[src/rtl/oc_collector_param.sv]
`default_nettype none
// ============================================================================
// Module   : oc_collector_param
// Brief    : Operand collector unit. Issues one bank read per needed source,
//            captures tagged bank returns, then dispatches operands + payload.
// Revision : 1.0 - initial release
// ============================================================================
module oc_collector_param #(
    parameter int OCID      = 0,
    parameter int NUM_SRC   = 3,
    parameter int NUM_BANKS = 4,
    parameter int DATA_W    = 256,
    parameter int REG_ID_W  = 5,
    parameter int TAG_W     = 4,
    parameter int PYLD_W    = 64
) (
    input  logic                         clk,
    input  logic                         rst,
    input  logic                         flush,
    input  logic                         alloc_vld,
    output logic                         alloc_rdy,
    input  logic [NUM_SRC-1:0]           alloc_src_mask,
    input  logic [NUM_SRC*REG_ID_W-1:0]  alloc_reg_id,
    input  logic [PYLD_W-1:0]            alloc_pyld,
    output logic                         rq_vld,
    input  logic                         rq_rdy,
    output logic [REG_ID_W-1:0]          rq_reg_id,
    output logic [TAG_W-1:0]             rq_tag,
    input  logic [NUM_BANKS-1:0]         bk_vld,
    input  logic [NUM_BANKS-1:0]         bk_bz,
    input  logic [NUM_BANKS*TAG_W-1:0]   bk_tag,
    input  logic [NUM_BANKS*DATA_W-1:0]  bk_data,
    output logic                         out_vld,
    input  logic                         out_rdy,
    output logic [NUM_SRC*DATA_W-1:0]    out_data,
    output logic [PYLD_W-1:0]            out_pyld
);

    localparam int c_BANK_W = (NUM_BANKS > 1) ? $clog2(NUM_BANKS) : 1;

    generate
        if ((OCID * NUM_SRC + NUM_SRC - 1) >= (2 ** TAG_W)) begin : g_tag_check
            $error("oc_collector_param: slot tags of OCID %0d do not fit in TAG_W %0d", OCID, TAG_W);
        end
        if (NUM_SRC < 1 || NUM_SRC > 8) begin : g_src_check
            $error("oc_collector_param: NUM_SRC %0d outside 1..8", NUM_SRC);
        end
    endgenerate

    typedef enum logic [1:0] {
        IDLE    = 2'd0,
        COLLECT = 2'd1,
        READY   = 2'd2
    } state_t;

    state_t                        r_state;
    state_t                        w_state_nxt;
    logic [NUM_SRC-1:0]            r_need;
    logic [NUM_SRC-1:0]            r_req_done;
    logic [NUM_SRC-1:0]            r_got;
    logic [NUM_SRC*REG_ID_W-1:0]   r_reg_id;
    logic [NUM_SRC*DATA_W-1:0]     r_data;
    logic [PYLD_W-1:0]             r_pyld;

    logic [NUM_SRC-1:0]            w_pend;
    logic [NUM_SRC-1:0]            w_grant;
    logic [NUM_SRC-1:0]            w_cap;
    logic [NUM_SRC*DATA_W-1:0]     w_cap_data;
    logic                          w_alloc;
    logic                          w_done_all;
    logic                          w_collect;

    assign w_collect  = (r_state == COLLECT);
    assign alloc_rdy  = (r_state == IDLE);
    assign out_vld    = (r_state == READY);
    assign out_data   = r_data;
    assign out_pyld   = r_pyld;
    assign w_alloc    = alloc_vld & alloc_rdy & ~flush;
    assign w_pend     = r_need & ~r_req_done;
    assign w_done_all = &(r_got | w_cap | ~r_need);

    // Lowest pending slot wins; descending scan leaves the lowest index last.
    always_comb begin
        rq_vld    = 1'b0;
        rq_reg_id = '0;
        rq_tag    = '0;
        w_grant   = '0;
        for (int s = NUM_SRC - 1; s >= 0; s--) begin
            if (w_collect && w_pend[s]) begin
                rq_vld    = 1'b1;
                rq_reg_id = r_reg_id[s*REG_ID_W +: REG_ID_W];
                rq_tag    = TAG_W'(OCID * NUM_SRC + s);
                w_grant   = '0;
                w_grant[s] = 1'b1;
            end
        end
    end

    genvar gs;
    generate
        for (gs = 0; gs < NUM_SRC; gs++) begin : g_slot
            localparam logic [TAG_W-1:0] c_TAG = TAG_W'(OCID * NUM_SRC + gs);
            logic [c_BANK_W-1:0] w_bank;
            logic                w_hit;
            logic [DATA_W-1:0]   w_sel;

            if (NUM_BANKS > 1) begin : g_bank_sel
                assign w_bank = r_reg_id[gs*REG_ID_W + REG_ID_W - 1 -: c_BANK_W];
            end else begin : g_bank_one
                assign w_bank = '0;
            end

            always_comb begin
                w_hit = 1'b0;
                w_sel = '0;
                for (int k = 0; k < NUM_BANKS; k++) begin
                    if (w_bank == c_BANK_W'(k)) begin
                        w_hit = bk_vld[k] & ~bk_bz[k] & (bk_tag[k*TAG_W +: TAG_W] == c_TAG);
                        w_sel = bk_data[k*DATA_W +: DATA_W];
                    end
                end
            end

            assign w_cap[gs] = w_hit & r_req_done[gs] & ~r_got[gs] & w_collect;
            assign w_cap_data[gs*DATA_W +: DATA_W] = w_sel;
        end
    endgenerate

    always_comb begin
        w_state_nxt = r_state;
        case (r_state)
            IDLE:    if (w_alloc) w_state_nxt = (alloc_src_mask == '0) ? READY : COLLECT;
            COLLECT: if (w_done_all) w_state_nxt = READY;
            READY:   if (out_rdy) w_state_nxt = IDLE;
            default: w_state_nxt = IDLE;
        endcase
        if (flush) w_state_nxt = IDLE;
    end

    always_ff @(posedge clk) begin
        if (rst) begin
            r_state    <= IDLE;
            r_need     <= '0;
            r_req_done <= '0;
            r_got      <= '0;
            r_reg_id   <= '0;
            r_data     <= '0;
            r_pyld     <= '0;
        end else if (flush) begin
            // Operands and payload keep their last values; only tracking is dropped.
            r_state    <= IDLE;
            r_need     <= '0;
            r_req_done <= '0;
            r_got      <= '0;
        end else begin
            r_state <= w_state_nxt;
            if (w_alloc) begin
                r_need     <= alloc_src_mask;
                r_req_done <= '0;
                r_got      <= '0;
                r_reg_id   <= alloc_reg_id;
                r_pyld     <= alloc_pyld;
                r_data     <= '0;
            end else if (w_collect) begin
                r_req_done <= r_req_done | (w_grant & {NUM_SRC{rq_rdy}});
                r_got      <= r_got | w_cap;
                for (int s = 0; s < NUM_SRC; s++) begin
                    if (w_cap[s]) r_data[s*DATA_W +: DATA_W] <= w_cap_data[s*DATA_W +: DATA_W];
                end
            end
        end
    end

endmodule
`default_nettype wire

[config.mk]
export PLATFORM = asap7
export DESIGN_NAME = oc_collector_param
export DESIGN_NICKNAME = d
export VERILOG_FILES = /design/src/rtl/oc_collector_param.sv
export SDC_FILE = /design/constraint.sdc
export NUM_CORES = 2
export LEC_CHECK = 0
export BUFFER_PORTS_ARGS = -buffer_cell BUFx2_ASAP7_75t_R
export CELL_PAD_IN_SITES_DETAIL_PLACEMENT = 1
export CELL_PAD_IN_SITES_GLOBAL_PLACEMENT = 1
export CORE_AREA = 1 1 67.5 67.7
export CORNER = TC
export DETAILED_ROUTE_END_ITERATION = 12
export DIE_AREA = 0 0 68.5 68.7
export PLACE_DENSITY = 0.56
export SLEW_MARGIN = 5
export SYNTH_ARGS = -nofsm -noshare
export SYNTH_HDL_FRONTEND = slang
export SYNTH_SLANG_ARGS = --single-unit
[constraint.sdc]
# times in ps, capacitances in fF
create_clock -name clk -period 880 [get_ports clk]
set_input_delay 264 -clock clk [delete_from_list [all_inputs] [get_ports clk]]
set_output_delay 264 -clock clk [all_outputs]
set_load 0.5 [all_outputs]
== After elaboration in Yosys (flattened, before gate mapping) ==
Cells that the tools add are included.
Storage, ports and cells
  output and inout port bits: 844
  input port bits: 1136
  flip-flop bits (word level): 858
  word-level logic and storage cells: 143
Cells by class
  bitwise operators: 42
  equality and inequality tests: 22
  mux-type cells: 46
  reduce and logical (&&, ||, !) cells: 24
Operator list (count)
  256-bit two-way mux: 15
  768-bit two-way mux: 2
  1-bit bitwise AND: 27
  4-bit by 1-bit equality test with 1-bit output (second input constant): 4
  4-bit by 2-bit equality test with 1-bit output (second input constant): 4
  4-bit logical NOT: 4
  1-bit two-way mux: 15
  5-bit two-way mux: 3
  3-bit AND reduction: 5
  2-bit equality test (second input constant): 7
  2-bit two-way mux: 5
  3-bit two-way mux: 3
  3-bit OR: 3
  2-bit by 1-bit equality test with 1-bit output (second input constant): 4
  2-bit logical NOT: 4
  4-bit two-way mux: 2
  1-bit NOT: 8
  2-bit nonzero test: 4
  3-bit bitwise AND: 2
  3-bit NOT: 2
  2-bit case mux with 3 select lines: 1
  2-bit by 1-bit inequality test with 1-bit output (second input constant): 2
  1-bit logical AND: 3
  3-bit logical NOT: 1
  other kinds (4): 4

== Depth between registers and ports, before layout ==
  word-level depth: 15
  gate-level depth with buffers: 11
  depth with buffers taken out: 7

== Worst setup path after synthesis ==
No wires, ideal clock.
  path kind: input -> register
  start: input port bk_tag[10]
  end: register r_data[277], in the netlist out_data[277]
  path slack: 307.0 ps
  path buffers: 3
  stages on the path: 10
  required time: 859.9 ps
  arrival time: 552.9 ps
  library setup time: 20.1 ps
  path through: OR2x2 -> OR3x1 -> OR5x1 -> OA211x2 -> OR4x1 -> BUFx6f -> BUFx12f -> BUFx12f -> NAND2x1 -> OA211x2
On the way
  word-level cells in the longest chain between the ends: 9
RTL lines
  from (decl): RTL line 31  | input logic [NUM_BANKS*TAG_W-1:0] bk_tag,
  4-bit by 1-bit equality test with 1-bit output: RTL line 118  | w_hit = bk_vld[k] & ~bk_bz[k] & (bk_tag[k*TAG_W +: TAG_W] == c_TAG);
  1-bit bitwise AND: RTL line 118
  1-bit two-way mux (2 in series): RTL line 117  | if (w_bank == c_BANK_W'(k)) begin
  1-bit bitwise AND (3 in series): RTL line 124  | assign w_cap[gs] = w_hit & r_req_done[gs] & ~r_got[gs] & w_collect;
  2-bit nonzero test (no line)
  3-bit AND reduction (no line)
  to (signal, indexed assignment): RTL line 168  | if (w_cap[s]) r_data[s*DATA_W +: DATA_W] <= w_cap_data[s*DATA_W +: DATA_W];
  to (decl): RTL line 62  | logic [NUM_SRC*DATA_W-1:0] r_data;
No other way between the ends.
A chain may end at the register's enable or synchronous reset.

== Final worst setup path ==
  start: register r_state[0]
  end: output port rq_reg_id[0]
On the way
  word-level cells in the longest chain between the ends: 5
  elaborated cells on any way between the ends: 7
  classes of those cells: eq/ne: 1; mux: 3; reduce/logical: 3
RTL lines
  from (decl): RTL line 56  | state_t r_state;
  from (signal assigned): RTL line 156  | r_state <= w_state_nxt;
  2-bit by 1-bit equality test with 1-bit output *: RTL line 73  | assign w_collect = (r_state == COLLECT);
  1-bit logical AND: RTL line 89  | if (w_collect && w_pend[s]) begin
  5-bit two-way mux (2 in series): RTL line 89
  5-bit two-way mux *: RTL line 89
  to (decl): RTL line 27  | output logic [REG_ID_W-1:0] rq_reg_id,
Mark *: on every way between the ends. The rest lies on a longest branch, timed or not.

==> flow_summary_export.csv <==
group,metric,value,unit
worst_setup_path,path_max_fanout,7,
logic_synthesis,syn_area_per_cell,0.104,µm²
power,swShare,27.9,%
final_layout,design_area,1110,µm²
power,power_switching,997,µW
placement,gp_congestion,0.654,
power,pwr-share-clk,37.9,%
power,power_density,3210,nW/µm²
worst_setup_path,required,616,ps
placement,dp.cells,11300,
logic_synthesis,synth_area_leaders,"DFFHQNx1, OA211x2, NAND2x1, AND2x2, AO21x1",
drt,dr_wl_m3,20.2,mm
logic_synthesis,synth_top_area_share,26.2,%
worst_setup_path,rrSetupSlack,263,ps
sta,fin_hold_ws,56.5,ps
global_route,track_usage,11.2,%
sta,rsz0062_at_grt,"no",
cts,clock-sinks,858,
sta,finClkSkew,15.1,ps
logic_synthesis,syn_area,953,µm²
worst_setup_path,crit_family,"simple AND/OR/NAND/NOR gates",
logic_synthesis,synth_compound_area_share,34.7,%
global_route,grt_max_degree,111,
placement,placed_cell_area,1070,µm²
final_layout,n_antenna_cell,0,
cts,postCtsHoldBufs,0,
worst_setup_path,cp_num_buf_inv,3,
cts,numCtsBuffers,58,
global_route,grt-ovfl-total,0,
logic_synthesis,synth_flop_cell,"DFFHQNx1",
logic_synthesis,ys_ff_latch,858,
hold_path,holdCritStartpoint,"r_got[2]",
cts,cts.clk_slew.worst_paths,17,ps
final_layout,fin_cells,11400,
worst_setup_path,r2r-end,"out_data[740]",
floorplanning,rows,246,
floorplanning,die_h,68.7,µm
power,p_leak,1.07,µW
worst_setup_path,r2r_cells,9,
cts,clock_path_buffers,3,
floorplanning,die_area,4710,µm²
cts,cts_tree,"built",
floorplanning,core_area,4420,µm²
final_layout,num-fill-cells,24700,
sta,slew_headroom,6.51,%
logic_synthesis,yosysTopAreaCell,"DFFHQNx1",
drt,wl,46.3,mm
final_layout,nets,11700,
cts,clk_latency,110,ps
power,p_int,2570,µW
final_layout,multi_input_area,567,µm²
cts,cts_setup_buffers,0,
final_layout,drive_gt1_share,53.7,%
hold_path,hold_path_depth,1,
logic_synthesis,synth_comb_area_leader,"compound AO/OA/AOI/OAI gates",
drt,viasPerCell,7.77,
logic_synthesis,postSynthCellCount,9171,
floorplanning,io_pins,1980,
worst_setup_path,critPathLaunchType,"register",
drt,route.m4.wl,5.74,mm
cts,root_buffer,"BUFx16f",
sta,hold_viol,0,
drt,drcViolationCount,0,
worst_setup_path,cp-end-kind,"primary output",
worst_setup_path,max_stage_delay,81,ps
power,pwr-share-comb,29.1,%
drt,drt-initial-drc-count,1550,
final_layout,final-seq-area,250,µm²
drt,ant_nets,0,
floorplanning,die_width,68.5,µm
logic_synthesis,yosysSeqAreaShare,26.2,%
sta,period_minus_slack,693,ps
logic_synthesis,yosys.area_share.simple,24.8,%
worst_setup_path,crit_path_frequent_cell,"INVx1",
sta,finalMaxSlewViolations,0,
hold_path,holdPathEnd,"r_got[2]",
power,vdd.ir_drop.worst,2360,µV
worst_setup_path,critPathSlowestCell,"OR5x1",
worst_setup_path,cp.arrival,429,ps
placement,portBuffers,1977,
run_status,status,"finished clean",
final_layout,area_delta_synth_final,16.6,%
logic_synthesis,synth_fa_ha_area_share,0,%
power,seq_power_share,33.0,%
cts,htreeDepth,2,
flow_run,drv_cap,0,
drt,detail_route.wirelength.m2,17.3,mm
hold_path,worstHoldPathType,"reg -> reg",
sta,setup_tns,0,ps
global_route,grt_pass1_vias,78000,
logic_synthesis,synth_xor_xnor_area_share,0,%
floorplanning,start_util,21.6,%
sta,max_clock_freq,1440,MHz
logic_synthesis,ys_async_sr_fraction,0,%
cts,cts_resized,0,
logic_synthesis,yosysWarnings,1,
drt,wl_per_cell,4.07,µm
global_route,grt_pass1_wl,61.0,mm
worst_setup_path,critical_path.cell_chain,"INVx1 > AND2x2 > AND3x1 > OR5x1 > OA222x2 > INVx1 > BUFx2",
drt,num_vias,88400,
sta,setup_viol,0,
placement,hpwl,36.4,mm
sta,min_period_over_period,78.7,%
logic_synthesis,ys_types,26,
worst_setup_path,worstSetupPathType,"reg -> out",
worst_setup_path,timing.rr.start,"r_reg_id[14]",
drt,first_pass_iters,5,
sta,tightest_slew,299,ps
[Yosys cell counts, drive strengths merged, types with 3 or more instances]
cell	instances
INV	1637
NAND2	1366
OA211	1365
AND2	1031
AO21	1030
DFFHQN	858
BUF	797
OA21	772
OR2	261
OR4	13
OR3	12
OA222	5
OR5	5
AOI21	4
OA22	4
NOR2	3
[worst reg2reg max path, stage delays in order (launching register included)]
cell and delay, ps:
DFFHQNx3 103, INVx8 45, OR4x1 77, OA22x2 26, OA211x2 41, OR4x2 111
BUFx6f 70, BUFx6f 25, NAND2x1 73, OA211x2 31
[power by group through the flow]
stage | Combinational (µW) | Sequential [µW] | Clock [µW]
2_1_floorplan | 792 | 1210 | 0
3_3_place_gp | 1030 | 1220 | 0
3_5_place_dp | 1030 | 1220 | 0
4_1_cts | 1030 | 1180 | 1360
5_1_grt | 1090 | 1180 | 1400
6_report | 1040 | 1180 | 1350
[how the worst max path moves through the flow]
stage | startpoint | slack, ps | cells after the start | to
6_report | r_state[0] | 187 | 7 | rq_reg_id[0]
5_1_grt | r_state[0] | 161 | 7 | rq_reg_id[2]
4_1_cts | r_state[0] | 151 | 7 | rq_reg_id[2]
3_5_place_dp | bk_bz[1] | 122 | 8 | out_data[640]
3_3_place_gp | bk_bz[1] | 125 | 8 | out_data[639]
2_1_floorplan | bk_tag[10] | 307 | 10 | out_data[277]
[stage by stage]
| step | utilization (%) | setup WS [ps] | power, µW |
|---|---|---|---|
| 3_5_place_dp | 24.3 | 122 | 2250 |
| 2_1_floorplan | - | 307 | 2000 |
| 6_report | 25.2 | 187 | 3570 |
| 5_1_grt | 25.2 | 161 | 3660 |
| 3_3_place_gp | 24.3 | 125 | 2250 |
| 4_1_cts | 25.1 | 151 | 3580 |
[cells by family (layout without fill, tap and decap cells)]
logic type	after synthesis	after routing
DFF	858	858
other	1	2
buffers and inverters	2434	3899
and+or+nand+nor	2695	2695
AOI/OAI and AO/OA	3183	3183
[registers in the layout, indices dropped and copies added, names as in the netlist]
| register | cells |
|---|---|
| out_data | 768 |
| out_pyld | 64 |
| r_got | 3 |
| r_need | 3 |
| r_reg_id | 15 |
| r_req_done | 3 |
| r_state | 2 |
[area by class of cell]
| class | count | share of cell area [%] |
|---|---|---|
| clock buffer | 87 | 2.93 |
| inverter | 1637 | 6.47 |
| multi-input combinational | 5878 | 51.0 |
| tie | 2 | 0.00787 |
| sequential | 858 | 22.5 |
| timing repair buffer | 2154 | 14.9 |
| clock inverter | 21 | 0.252 |
| tap | 740 | 1.94 |
[layer usage]
layer  global-route usage, %  vias to the layer above  share of wire (%)
M1                         -                    32600                  -
M2                      23.3                    49400                 37
M3                      21.1                     5009                 44
M4                      6.42                     1359                 12
M5                      4.42                       28                6.7
M6                   0.00130                        6              0.013
M7                    0.0653                        -              0.078
[cell usage in the layout (no fill, tap or decap), types with 74 or more instances in the layout]
cell type  netlist  routed
BUFx2          684    1981
INVx1         1635    1632
NAND2x1       1366    1366
OA211x2       1365    1365
AND2x2        1031    1031
AO21x1        1030    1030
DFFHQNx1       858     852
OA21x2         772     772
OR2x2          261     261
BUFx3           60     111
BUFx24           0      74
(Power assumes the default switching activity.)
